===== config.mk =====
export PLATFORM = ihp-sg13g2
export DESIGN_NAME = addi3_prog_loader
export DESIGN_NICKNAME = d
export VERILOG_FILES = /design/src/rtl/addi3_prog_loader.sv
export SDC_FILE = /design/constraint.sdc
export NUM_CORES = 1
export LEC_CHECK = 0
export ABC_AREA = 0
export ABC_CLOCK_PERIOD_IN_PS = 3400
export BUFFER_PORTS_ARGS = -buffer_cell sg13g2_buf_1
export CAP_MARGIN = 20
export CELL_PAD_IN_SITES_DETAIL_PLACEMENT = 0
export CELL_PAD_IN_SITES_GLOBAL_PLACEMENT = 1
export CORE_ASPECT_RATIO = 1.25
export CORE_MARGIN = 17
export CORE_UTILIZATION = 43
export CTS_CLUSTER_SIZE = 4
export DETAILED_ROUTE_END_ITERATION = 10
export PLACE_DENSITY = 0.95
export SYNTH_ARGS = -nofsm -noshare
export SYNTH_HDL_FRONTEND = slang
export SYNTH_SLANG_ARGS = --single-unit

===== constraint.sdc =====
create_clock -name clk -period 3.4 [get_ports clk]
set_clock_uncertainty 0.1 [all_clocks]
set_input_delay 0.68 -clock clk [delete_from_list [all_inputs] [get_ports clk]]
set_output_delay 0.68 -clock clk [all_outputs]
set_load 0.01 [all_outputs]

===== src/rtl/addi3_prog_loader.sv =====
// ADDI3 program loader: accepts instruction requests, encodes and writes them
// into instruction memory, publishes the expected register result of each
// instruction, then starts the core for a programmable number of cycles.
module addi3_prog_loader #(
    parameter int unsigned MAX_INST = 64  // 1..256 instructions per program
) (
    input  logic        clk,
    input  logic        rst,
    input  logic        go,
    input  logic [31:0] base_addr,
    input  logic [15:0] run_cycles,
    input  logic        in_valid,
    output logic        in_ready,
    input  logic [4:0]  in_rd,
    input  logic [4:0]  in_a,
    input  logic [4:0]  in_b,
    input  logic [4:0]  in_c,
    input  logic        in_last,
    output logic        imem_we,
    output logic [31:0] imem_addr,
    output logic [31:0] imem_wdata,
    output logic        tb_start,
    output logic [31:0] init_inst_addr,
    output logic        exp_valid,
    output logic [4:0]  exp_rd,
    output logic [6:0]  exp_value,
    output logic [8:0]  inst_count,
    output logic        busy,
    output logic        done
);

    typedef enum logic [2:0] {
        S_IDLE,
        S_LOAD,
        S_WRITE,
        S_START,
        S_RUN,
        S_DONE
    } state_e;

    localparam logic [8:0] MAX_CNT = 9'(MAX_INST);

    state_e      state_q,      state_d;
    logic [31:0] base_q,       base_d;
    logic [15:0] run_cycles_q, run_cycles_d;
    logic [15:0] run_cnt_q,    run_cnt_d;
    logic [8:0]  inst_count_q, inst_count_d;
    logic [4:0]  rd_q,         rd_d;
    logic [4:0]  a_q,          a_d;
    logic [4:0]  b_q,          b_d;
    logic [4:0]  c_q,          c_d;
    logic        last_q,       last_d;

    logic [8:0]  inst_next;
    logic [15:0] run_last;

    // A zero run length still yields one RUN cycle.
    assign inst_next = inst_count_q + 9'd1;
    assign run_last  = (run_cycles_q == 16'd0) ? 16'd0 : run_cycles_q - 16'd1;

    // State and latched-field registers with synchronous reset.
    always_ff @(posedge clk) begin
        // NOTE: non-blocking assignments keep every flop sampling pre-edge values.
        if (rst) begin
            state_q      <= S_IDLE;
            base_q       <= '0;
            run_cycles_q <= '0;
            run_cnt_q    <= '0;
            inst_count_q <= '0;
            rd_q         <= '0;
            a_q          <= '0;
            b_q          <= '0;
            c_q          <= '0;
            last_q       <= 1'b0;
        end else begin
            state_q      <= state_d;
            base_q       <= base_d;
            run_cycles_q <= run_cycles_d;
            run_cnt_q    <= run_cnt_d;
            inst_count_q <= inst_count_d;
            rd_q         <= rd_d;
            a_q          <= a_d;
            b_q          <= b_d;
            c_q          <= c_d;
            last_q       <= last_d;
        end
    end

    // Next-state and latched-field update logic.
    always_comb begin
        // NOTE: every variable gets a default first so no latch is inferred.
        state_d      = state_q;
        base_d       = base_q;
        run_cycles_d = run_cycles_q;
        run_cnt_d    = run_cnt_q;
        inst_count_d = inst_count_q;
        rd_d         = rd_q;
        a_d          = a_q;
        b_d          = b_q;
        c_d          = c_q;
        last_d       = last_q;

        unique case (state_q)
            S_IDLE, S_DONE: begin
                if (go) begin
                    base_d       = base_addr;
                    run_cycles_d = run_cycles;
                    inst_count_d = '0;
                    state_d      = S_LOAD;
                end
            end
            S_LOAD: begin
                if (in_valid) begin
                    rd_d    = in_rd;
                    a_d     = in_a;
                    b_d     = in_b;
                    c_d     = in_c;
                    last_d  = in_last;
                    state_d = S_WRITE;
                end
            end
            S_WRITE: begin
                inst_count_d = inst_next;
                state_d      = (last_q || (inst_next == MAX_CNT)) ? S_START : S_LOAD;
            end
            S_START: begin
                run_cnt_d = '0;
                state_d   = S_RUN;
            end
            S_RUN: begin
                if (run_cnt_q == run_last) begin
                    state_d = S_DONE;
                end else begin
                    run_cnt_d = run_cnt_q + 16'd1;
                end
            end
            default: state_d = S_IDLE;
        endcase
    end

    // Output decode from registered state; everything is forced low while rst is high.
    always_comb begin
        in_ready       = 1'b0;
        imem_we        = 1'b0;
        imem_addr      = '0;
        imem_wdata     = '0;
        tb_start       = 1'b0;
        init_inst_addr = '0;
        exp_valid      = 1'b0;
        exp_rd         = '0;
        exp_value      = '0;
        inst_count     = '0;
        busy           = 1'b0;
        done           = 1'b0;

        if (!rst) begin
            inst_count = inst_count_q;
            busy       = (state_q != S_IDLE) && (state_q != S_DONE);
            unique case (state_q)
                S_LOAD: in_ready = 1'b1;
                S_WRITE: begin
                    imem_we    = 1'b1;
                    imem_addr  = base_q + {21'd0, inst_count_q, 2'b00};
                    imem_wdata = {2'b01, a_q, b_q, c_q, 3'b100, rd_q, 7'b0000010};
                    exp_valid  = 1'b1;
                    exp_rd     = rd_q;
                    // x0 is hardwired to zero, so its expected value is zero.
                    exp_value  = (rd_q == 5'd0) ? 7'd0
                               : ({2'b00, a_q} + {2'b00, b_q} + {2'b00, c_q});
                end
                S_START: init_inst_addr = base_q;
                S_RUN: begin
                    tb_start       = 1'b1;
                    init_inst_addr = base_q;
                end
                S_DONE: done = 1'b1;
                default: ;
            endcase
        end
    end

endmodule

; ---- Word level (Yosys, flattened, before mapping)
; Index checks and enable logic that the tools add are counted.
[totals]
regBits = 97
inputBits = 73
out_inout_bits = 123
[op_classes]
n_addsub = 6
eq_ne = 12
n_mux = 31
n_reduce_logical = 15
[op_table]
columns = cell, n
row1 = two-way mux 32 bit, 4
row2 = two-way mux 31 bit, 2
row3 = adder 32 x 11 -> 32 bit, 1
row4 = two-way mux 16 bit, 2
row5 = case mux 16 bit (2 select lines), 1
row6 = two-way mux 7 bit, 3
row7 = two-way mux 9 bit, 2
row8 = case mux 9 bit (2 select lines), 1
row9 = adder 16 x 1 -> 16 bit (second input constant), 1
row10 = equality test 16 bit, 1
row11 = zero test 16 bit, 1
row12 = subtractor 16 x 1 -> 16 bit (second input constant), 1
row13 = case mux 3 bit (5 select lines), 1
row14 = two-way mux 5 bit, 2
row15 = adder 9 x 1 -> 9 bit (second input constant), 1
row16 = equality test 9 x 7 -> 1 bit (second input constant), 1
row17 = two-way mux 1 bit, 9
row18 = two-way mux 3 bit, 3
row19 = != test 2 bit (second input constant), 4
row20 = AND reduction 2 bit, 4
row21 = adder 6 x 5 -> 7 bit, 1
row22 = adder 5 x 5 -> 6 bit, 1
row23 = equality test 3 x 2 -> 1 bit (second input constant), 2
row24 = equality test 3 bit (second input constant), 2
row25 = 11 further kinds, 13

; ---- Logic depth before layout (Yosys ltp)
; Gate-level depths: netlist of the first run.
[logic_depth]
depth_word = 5
ltp_mapped = 13

; ---- Least setup slack after synthesis of the first run
; OpenSTA, ideal clock, no wires.
[synth_path]
kind = register to output
start = register inst_count_q[0]
end = output imem_addr[27]
t_arrival_ns = 1.586
required_time_ns = 2.620
setup_slack_ns = 1.034
stages_incl_launch_ff = 13
path_buffers = 3
path_cell_list = dfrbpq_1 > buf_16 > a22oi_1 > o21ai_1 > a21oi_2 > a221oi_1 > o21ai_1 > a221oi_1 > buf_4 > o21ai_1 > buf_4 > or3_1 > a21oi_1
[synth_between]
elab_chain_cells = 3
[synth_lines]
columns = element, line_no
row1 = start: declaration, 47  ; logic [8:0] inst_count_q, inst_count_d;
row2 = start signal: assignment, 80  ; inst_count_q <= inst_count_d;
row3 = adder 32 x 11 -> 32 bit, 163  ; imem_addr = base_q + {21'd0, inst_count_q, 2'b00};
row4 = two-way mux 32 bit, 159  ; unique case (state_q)
row5 = two-way mux 32 bit, 156  ; if (!rst) begin
row6 = end: declaration, 20  ; output logic [31:0] imem_addr,
; Every way passes these cells.

; ---- Worst setup path in the final report of the first run
[layout_path]
start = register inst_count_q[1]
end = output imem_addr[28]
; The elaborated chain is that of the path after synthesis.

==> impl_metrics.env, run 1 <==
export IMPL_final_cell_mix="255 x buf_1, 195 x nand2_1, 108 x a21oi_1"
export IMPL_htree_levels=4
export IMPL_coreArea_um2=30400
export IMPL_grt_util_all_layers_pct=8.82
export IMPL_route_metal4_wl_mm=1.13
export IMPL_ctsHoldBuffers=0
export IMPL_synth_comb_area_leader="simple AND/OR/NAND/NOR gates"
export IMPL_cts_buffer_depth=2
export IMPL_drc_errors=0
export IMPL_vias=7231
export IMPL_yosysUniqueCellTypes=39
export IMPL_grt_pass1_vias=7080
export IMPL_cp_top_family="compound AO/OA/AOI/OAI gates"
export IMPL_path_max_fanout=8
export IMPL_start_kind="flip-flop"
export IMPL_area_growth_pct=17.6
export IMPL_top_layer="Metal4"
export IMPL_synth_area_mux_share_pct=2.85
export IMPL_slew_headroom_pct=70.9
export IMPL_die_h_um=231
export IMPL_drt_total_wl_mm=29.8
export IMPL_layout_drive_gt1_share_pct=2.77
export IMPL_slew_viol_final=0
export IMPL_max_cap_violations=0
export IMPL_antennaDiodeCount=0
export IMPL_period_share_pct=88.4
export IMPL_cts_resized=0
export IMPL_path_common_cell="o21ai_1"
export IMPL_antenna_found_initial=0
export IMPL_antenna_left=0
export IMPL_p_per_area_nw_per_um2=195
export IMPL_status="finished with violations"
export IMPL_min_period_ns=3.00
export IMPL_grt_start_max_net_pins=17
export IMPL_synthSimpleGateAreaFrac_pct=31.7
export IMPL_port_buffers=186
export IMPL_place_ws_ns=0.481
export IMPL_die_area_um2=44400
export IMPL_routedWlPerCell_um=22.9
export IMPL_synth_seq_cells=97
export IMPL_grt_first_pass_wirelength_mm=46.3
export IMPL_ir_worst_vdd_mv=2.80
export IMPL_viasPerCell=5.56
export IMPL_ys_warn_count=1
export IMPL_hpwl_mm=24.1
export IMPL_cts_buffers_inserted=17
export IMPL_cp_arrival_ns=2.22
export IMPL_wl_metal3_mm=12.2
export IMPL_crit_buf_inv=3
export IMPL_path_cells="a22oi_1 > o21ai_1 > a21oi_2 > a221oi_1 > o21ai_1 > a221oi_1 > buf_2 > o21ai_1 > buf_1 > or3_1 > a21oi_2 > buf_1"
export IMPL_required_ns=2.62
export IMPL_dieWidth_um=192
export IMPL_synth_cell_area_um2=13400
export IMPL_setup_tns_ns=0
export IMPL_num_fill_cells=1855
export IMPL_io_pins=196
export IMPL_synthCells=1021
export IMPL_max_stage_delay_ns=0.25
export IMPL_clkSlewWorstSetupHoldPaths_ns=0.03
export IMPL_row_count=51
export IMPL_min_path_type="flip-flop to flip-flop"
export IMPL_hold_viol=0
export IMPL_holdWs_ns=0.216
export IMPL_ys_seq_area_share_pct=35.5
export IMPL_cts_setup_buffers=0
export IMPL_finalSetupViolCount=0
export IMPL_grt_overflow_total=0
export IMPL_worstSetupPathType="flip-flop to primary output"
export IMPL_drtPass1Iterations=5
export IMPL_start_util_pct=44.1
export IMPL_synth_xor_area_share_pct=5.21
export IMPL_cts_tree="done"
export IMPL_clkLatencyLatePin_ns=0.30
export IMPL_place_gp_congestion=0.483
export IMPL_root_buffer="buf_8"
export IMPL_tapCellCount=0
export IMPL_drt_iter0_drc=379
export IMPL_synth_compound_area_share_pct=15.0
export IMPL_slowest_stage="dfrbpq_1"
export IMPL_syn_area_per_cell_um2=13.1
export IMPL_setup_slack_ns=0.395
export IMPL_rsz0062_at_grt="no"
export IMPL_nNetsFinal=1360
export IMPL_crit_path_end_kind="primary output"
export IMPL_utilization_pct=51.8
export IMPL_final_common_cell="buf_1"
export IMPL_cts_sinks=97
export IMPL_power_leakage_nw=961
export IMPL_violations="fanout limit"
export IMPL_wl_metal2_mm=16.5
export IMPL_drv_fanout=1
export IMPL_fmax_ghz=0.333
export IMPL_worst_pin_slew_ns=0.729
cells by family (layout without fill, tap and decap cells):
kind of cell	after synthesis	after routing
mux	21	21
flops	97	97
buf+inv	149	324
simple gates	495	495
xor+xnor	48	48
other cells	2	106
compound gates	209	209
cells in the mapped netlist:
library cell | instances | area share (%)
tielo | 1 | 0.054
buf_4 | 17 | 1.8
or2_2 | 1 | 0.081
buf_16 | 1 | 0.34
nand2_1 | 195 | 11
buf_8 | 6 | 1.1
a21o_1 | 5 | 0.47
dfrbpq_1 | 97 | 36
tiehi | 1 | 0.054
nor3_2 | 1 | 0.12
nand3_1 | 22 | 1.5
nor2_1 | 74 | 4.0
nand2b_1 | 18 | 1.2
xor2_1 | 14 | 1.5
buf_1 | 80 | 4.3
nor4_2 | 5 | 0.81
and3_1 | 4 | 0.38
a22oi_1 | 16 | 1.3
nand3b_1 | 3 | 0.28
a221oi_1 | 5 | 0.54
or3_1 | 15 | 1.4
or2_1 | 9 | 0.61
mux2_1 | 21 | 2.8
or3_2 | 1 | 0.11
nor3_1 | 17 | 1.2
nor2_2 | 1 | 0.081
inv_1 | 35 | 1.4
a21oi_1 | 108 | 7.3
a21oi_2 | 6 | 0.65
nand2_2 | 2 | 0.16
nor2b_1 | 23 | 1.6
and4_1 | 4 | 0.43
and2_1 | 78 | 5.3
o21ai_1 | 69 | 4.7
or4_1 | 4 | 0.43
buf_2 | 10 | 0.68
nor4_1 | 13 | 1.1
xnor2_1 | 34 | 3.7
nand4_1 | 5 | 0.41
flip-flops by register name (all words and copies together) (netlist names):
signal and flops:
base_q 32, run_cnt_q 16, run_cycles_q 16, inst_count_q 9, a_q 5, b_q 5
c_q 5, rd_q 5, state_q 3, last_q 1
metrics by stage:
step	std cells	instance area, µm²	power (mW)
after floorplan	1125	14100	1.91
after detailed placement	1264	14900	1.99
final	1300	15700	3.07
after global routing	1300	15700	3.19
after CTS	1296	15700	3.09
after global placement	1264	14900	1.98
tightest hold or removal path, cell delays in order, from the launching register on:
cell and delay (ns):
dfrbpq_1 0.19, nand2_1 0.04, a21oi_1 0.05
area by class of cell:
class	count	area (µm²)	area share, %
inverter	35	191	1.21
sequential	97	4750	30.2
multi-input combinational	773	7320	46.5
timing repair buffer	257	1870	11.9
tie	106	769	4.89
clock inverter	15	81.6	0.519
clock buffer	17	749	4.76
report_power, final:
group / internal [mW] / total (mW) / switching, mW
Clock: 0.718 / 1.09 / 0.369
Sequential: 1.61 / 1.66 / 0.0469
Combinational: 0.126 / 0.322 / 0.196
Total: 2.45 / 3.07 / 0.612
per-layer routing:
layer	global-route usage, %	up-vias
Metal5	0	-
Metal4	0.107	0
Metal3	12.8	195
Metal2	23.4	3185
Metal1	-	3851
worst paths after layout:
path              startpoint       endpoint  slack [ns]  depth (start not counted)
max          inst_count_q[1]  imem_addr[28]        0.40                         12
min                   last_q         last_q        0.22                          2
max reg2reg  run_cycles_q[0]   run_cnt_q[8]        1.00                         11
min reg2reg           last_q         last_q        0.22                          2
Power figures use the tool's default switching activity.
==> inputs of run 2 (changes only) <==
- SETUP_SLACK_MARGIN: unset -> 0.5
==> impl_metrics.env, run 2 (same netlist as run 1, synthesis figures left out) <==
export IMPL_status="finished with violations"
export IMPL_violations="fanout limit"
export IMPL_clkLatencyLatePin_ns=0.30
export IMPL_num_fill_cells=1847
export IMPL_power_leakage_nw=953
export IMPL_final_common_cell="buf_1"
export IMPL_slew_headroom_pct=71.6
export IMPL_antenna_left=0
export IMPL_area_growth_pct=18.8
export IMPL_crit_path_end_kind="primary output"
export IMPL_stdcell_area_um2=15900
export IMPL_max_cap_violations=0
export IMPL_min_path_type="flip-flop to flip-flop"
export IMPL_vias=7301
export IMPL_hpwl_mm=24.1
export IMPL_r2r_setup_slack_ns=0.99
export IMPL_min_to="last_q"
export IMPL_post_dp_cell_area_um2=14900
export IMPL_hold_depth=2
export IMPL_tapCellCount=0
export IMPL_largest_reg_flops=32
export IMPL_r2r_end="run_cnt_q[3]"
export IMPL_port_buffers=186
export IMPL_fmax_ghz=0.362
export IMPL_grt_start_max_net_pins=17
export IMPL_finalSetupViolCount=0
export IMPL_cts_sinks=97
export IMPL_viasPerCell=5.57
export IMPL_worst_pin_slew_ns=0.712
export IMPL_drt_total_wl_mm=30.0
export IMPL_placed_cells=1264
export IMPL_cts_buffer_depth=2
export IMPL_grt_first_pass_wirelength_mm=46.5
export IMPL_drt_iter0_drc=416
export IMPL_cp_arrival_ns=1.98
export IMPL_min_period_ns=2.76
export IMPL_power_total_mw=3.07
export IMPL_clkSlewWorstSetupHoldPaths_ns=0.03
export IMPL_largestRegisters="base_q: 32 flops, run_cnt_q: 16 flops, run_cycles_q: 16 flops"
export IMPL_required_ns=2.62
export IMPL_nNetsFinal=1371
export IMPL_htree_levels=4
export IMPL_grt_util_all_layers_pct=8.85
export IMPL_row_count=51
export IMPL_layout_drive_gt1_share_pct=5.19
export IMPL_cts_buffers_inserted=17
export IMPL_max_flop_register="base_q"
export IMPL_rr_startpoint="run_cycles_q[1]"
export IMPL_final_cell_mix="245 x buf_1, 195 x nand2_1, 103 x a21oi_1"
export IMPL_period_share_pct=81.2
export IMPL_antennaDiodeCount=0
export IMPL_grt_overflow_total=0
export IMPL_utilization_pct=52.4
export IMPL_worst_r2r_path_depth=12
export IMPL_path_max_fanout=8
export IMPL_dieWidth_um=192
export IMPL_drv_fanout=1
export IMPL_slew_viol_final=0
export IMPL_min_from="last_q"
export IMPL_io_pins=196
export IMPL_antenna_found_initial=0
export IMPL_ir_worst_vdd_mv=2.80
export IMPL_coreArea_um2=30400
export IMPL_grt_pass1_vias=7114
export IMPL_die_h_um=231
export IMPL_start_kind="flip-flop"
export IMPL_root_buffer="buf_8"
export IMPL_hold_viol=0
export IMPL_start_util_pct=44.1
export IMPL_worstSetupPathType="flip-flop to primary output"
export IMPL_cts_tree="done"
export IMPL_place_gp_congestion=0.483
export IMPL_routedWlPerCell_um=22.9
export IMPL_rsz0062_at_grt="yes"
export IMPL_instances_no_fill=1311
export IMPL_ctsHoldBuffers=0
export IMPL_drtPass1Iterations=5
export IMPL_setup_tns_ns=0
export IMPL_drc_errors=0
export IMPL_die_area_um2=44400
export IMPL_p_per_area_nw_per_um2=193
-- run 2: worst max-delay path by stage --
stage / end / from / slack [ns] / cells past startpoint
final: imem_addr[18] / inst_count_q[1] / 0.64 / 15
after global routing: imem_addr[18] / inst_count_q[1] / 0.41 / 15
after floorplan: imem_addr[27] / inst_count_q[0] / 1.03 / 12
after global placement: imem_addr[29] / inst_count_q[1] / 0.55 / 11
after CTS: imem_addr[20] / inst_count_q[1] / 0.54 / 14
after detailed placement: imem_addr[28] / inst_count_q[1] / 0.48 / 11
-- run 2: final cells by class --
type                    count  area (µm²)  area share (%)
tie cells                 106         769            4.84
clock buffers              17         749            4.71
flip-flops and latches     97        4760            29.9
clock inverters            15        81.6           0.513
repair buffers            268        1990            12.5
multi-input cells         773        7360            46.3
inverters                  35         191            1.20
-- run 2: power by group --
part | switching [mW] | total, mW | internal [mW]
registers | 0.0467 | 1.66 | 1.61
clock network | 0.369 | 1.09 | 0.718
logic | 0.197 | 0.324 | 0.126
-- run 2: critical path: stages, from the launching register on --
cell and delay [ns]:
dfrbpq_2 0.21, a22oi_1 0.08, o21ai_1 0.10, buf_2 0.11, a21oi_2 0.08, a221oi_1 0.17, o21ai_1 0.09, a221oi_1 0.10
buf_2 0.13, buf_2 0.09, o21ai_1 0.07, buf_2 0.12, buf_1 0.08, xnor2_1 0.09, nor2_1 0.05, buf_1 0.10
-- run 2: metrics by stage --
stage               setup slack [ns]  hold slack [ns]
floorplan                       1.03            0.178
global placement               0.546            0.200
detailed placement             0.481            0.207
CTS                            0.542            0.216
global route                   0.415            0.236
finish                         0.640            0.215
-- run 2: per-layer routing --
metal	vias up	wire [µm]	GRT usage, %
Metal1	3876	-	-
Metal3	198	12300	12.8
Metal4	0	1230	0.127
Metal5	-	0	0
Metal2	3227	16500	23.5
-- run 2: repair_timing --
item                                    CTS  global route
endpoints found under the setup margin   21            30
setup buffers                             5            10
pin swaps                                 1            15
resized for setup                         0            30
==> inputs of run 3 (changes only) <==
- ABC_AREA: 0 -> 1
- ABC_CLOCK_PERIOD_IN_PS: 3400 -> 2400
- CORE_UTILIZATION: 43 -> 37
- PLACE_DENSITY: 0.95 -> 0.9
- clock period: 3.4 -> 2.4 ns (I/O delays scaled with it)
==> impl_metrics.env, run 3 <==
export IMPL_cts_tree="done"
export IMPL_layout_drive_gt1_share_pct=28.0
export IMPL_path_max_fanout=3
export IMPL_drt_total_wl_mm=33.1
export IMPL_start_util_pct=37.9
export IMPL_synth_most_common_cell="nand2_1"
export IMPL_wl_metal2_mm=19.3
export IMPL_synth_cell_area_um2=12000
export IMPL_drv_fanout=1
export IMPL_port_buffers=186
export IMPL_die_h_um=235
export IMPL_worstSetupPathType="flip-flop to primary output"
export IMPL_yosys_top_cells_count="151 x nand2_1, 139 x inv_1, 108 x a21oi_1"
export IMPL_place_gp_congestion=0.600
export IMPL_drtPass1Iterations=5
export IMPL_row_count=52
export IMPL_synth_seq_cells=97
export IMPL_placed_cells=1287
export IMPL_crit_path_end_kind="primary output"
export IMPL_power_leakage_nw=957
export IMPL_ir_worst_vdd_mv=18.8
export IMPL_violations="fanout limit, setup timing"
export IMPL_cts_sinks=97
export IMPL_cp_arrival_ns=2.30
export IMPL_synth_area_top_cells="dfrbpq_1 40%, nand2_1 9.2%, a21oi_1 8.2%"
export IMPL_antennaDiodeCount=0
export IMPL_antenna_found_initial=0
export IMPL_finalSetupViolCount=28
export IMPL_regArea_um2=4770
export IMPL_area_growth_pct=53.6
export IMPL_required_ns=1.82
export IMPL_synthCells=966
export IMPL_status="finished with violations"
export IMPL_drc_errors=0
export IMPL_hold_viol=0
export IMPL_setup_slack_ns=-0.477
export IMPL_ys_warn_count=1
export IMPL_wl_metal3_mm=12.4
export IMPL_rsz0062_at_grt="yes"
export IMPL_tapCellCount=0
export IMPL_antenna_left=0
export IMPL_hpwl_mm=23.8
export IMPL_cts_buffer_depth=2
export IMPL_multi_input_area_um2=6580
export IMPL_max_cap_violations=0
export IMPL_grt_first_pass_wirelength_mm=48.1
export IMPL_grt_overflow_total=0
export IMPL_clkLatencyLatePin_ns=0.31
export IMPL_fmax_ghz=0.348
export IMPL_synthFlopType="dfrbpq_1"
export IMPL_p_per_area_nw_per_um2=421
export IMPL_num_fill_cells=1729
export IMPL_largestRegisters="base_q: 32 flops, run_cnt_q: 16 flops, run_cycles_q: 16 flops"
export IMPL_post_dp_cell_area_um2=14300
export IMPL_nNetsFinal=1512
export IMPL_ctsHoldBuffers=0
export IMPL_routedWlPerCell_um=22.8
export IMPL_synth_top_area_cell="dfrbpq_1"
export IMPL_min_path_type="flip-flop to flip-flop"
export IMPL_cts_buffers_inserted=17
export IMPL_worst_pin_slew_ns=0.240
export IMPL_yosys_area_top_type_share_pct=39.7
export IMPL_ys_seq_area_share_pct=39.7
export IMPL_start_kind="flip-flop"
export IMPL_die_area_um2=45800
export IMPL_syn_area_per_cell_um2=12.4
export IMPL_io_pins=196
export IMPL_yosysUniqueCellTypes=31
export IMPL_max_flop_register="base_q"
export IMPL_vias=7705
export IMPL_viasPerCell=5.31
export IMPL_htree_levels=4
export IMPL_utilization_pct=58.3
export IMPL_final_cell_mix="239 x buf_1, 141 x inv_1, 127 x buf_2"
export IMPL_instances_no_fill=1452
export IMPL_period_share_pct=120
export IMPL_min_period_ns=2.88
export IMPL_dieWidth_um=195
export IMPL_slew_headroom_pct=90.4
export IMPL_slew_viol_final=0
export IMPL_stdcell_area_um2=18400
export IMPL_grt_pass1_vias=7285
export IMPL_final_common_cell="buf_1"
export IMPL_route_metal4_wl_mm=1.35
export IMPL_largest_reg_flops=32
export IMPL_root_buffer="buf_8"
export IMPL_grt_util_all_layers_pct=9.03
export IMPL_setup_tns_ns=-5.00
export IMPL_place_ws_ns=-0.0795
export IMPL_grt_start_max_net_pins=17
export IMPL_drt_iter0_drc=530
export IMPL_clkSlewWorstSetupHoldPaths_ns=0.03
export IMPL_coreArea_um2=31500
-- run 3: changes by cell type in the layout (fill, tap and decap cells not counted), sizes merged, moves of 21 or more --
cell,before,now
and2,78,2
nor2,75,101
nand2,197,167
mux2,21,0
inv,50,155
nor3,18,67
nand3,22,46
o21ai,69,90
buf,285,436
-- run 3: path summary, 6_finish.rpt --
kind | start | endpoint | slack (ns) | cells past startpoint
max reg2reg | run_cycles_q[0] | run_cnt_q[10] | -0.01 | 25
min | run_cycles_q[6] | run_cycles_q[6] | 0.22 | 2
max | base_q[3] | imem_addr[29] | -0.48 | 20
min reg2reg | run_cycles_q[6] | run_cycles_q[6] | 0.22 | 2
-- run 3: critical path, cell delays in order (launching register included) --
cell      delay (ns)
dfrbpq_2        0.19
xor2_1          0.14
nand2_2         0.07
nand2_2         0.04
nand2_2         0.05
nand2b_1        0.06
nand3_1         0.12
nand2b_1        0.09
nand3_1         0.10
nand2_1         0.06
nand2_2         0.06
nand2_2         0.05
nand4_1         0.12
nor2_1          0.11
nand3_1         0.16
nor3_2          0.18
buf_1           0.11
buf_1           0.07
buf_1           0.08
nor3_2          0.03
buf_2           0.09
-- run 3: final cells by class --
class	count	area share (%)
multi-input combinational	658	35.8
sequential	97	26.0
timing repair buffer	419	25.0
inverter	140	4.49
tie	106	4.19
clock buffer	17	4.08
clock inverter	15	0.445
-- run 3: logic make-up after synthesis --
kind of cell | count (synthesis) | synth area share, %
AND/OR/NAND/NOR | 426 | 29.7
XOR/XNOR | 26 | 3.16
other | 2 | 0.121
AO/OA/AOI/OAI | 206 | 15.8
buffers and inverters | 209 | 11.5
flip-flops | 97 | 39.7
-- run 3: power by group --
part           switching, mW  total [mW]  internal [mW]
Clock                  0.531        1.55           1.02
Sequential             0.204        3.05           2.85
Combinational           1.68        3.13           1.45
-- run 3: what timing repair did --
| item | in CTS | in global routing |
|---|---|---|
| gates resized for setup | 223 | 172 |
| setup buffers | 97 | 36 |
| pin swaps | 38 | 41 |
| endpoints found under the setup margin | 119 | 128 |
-- run 3: stage by stage --
stage               hold WS (ns)  total power [mW]
detailed placement         0.203              5.23
finish                     0.215              7.73
CTS                        0.215              7.22
global placement           0.198              5.19
global route               0.213              8.16
floorplan                  0.171              4.70
-- run 3: metal layers --
metal,vias to the layer above,share of wire [%],GRT usage [%]
Metal1,4019,-,-
Metal2,3434,58,25.4
Metal3,252,38,12.4
Metal4,0,4.1,0
Metal5,-,0,0
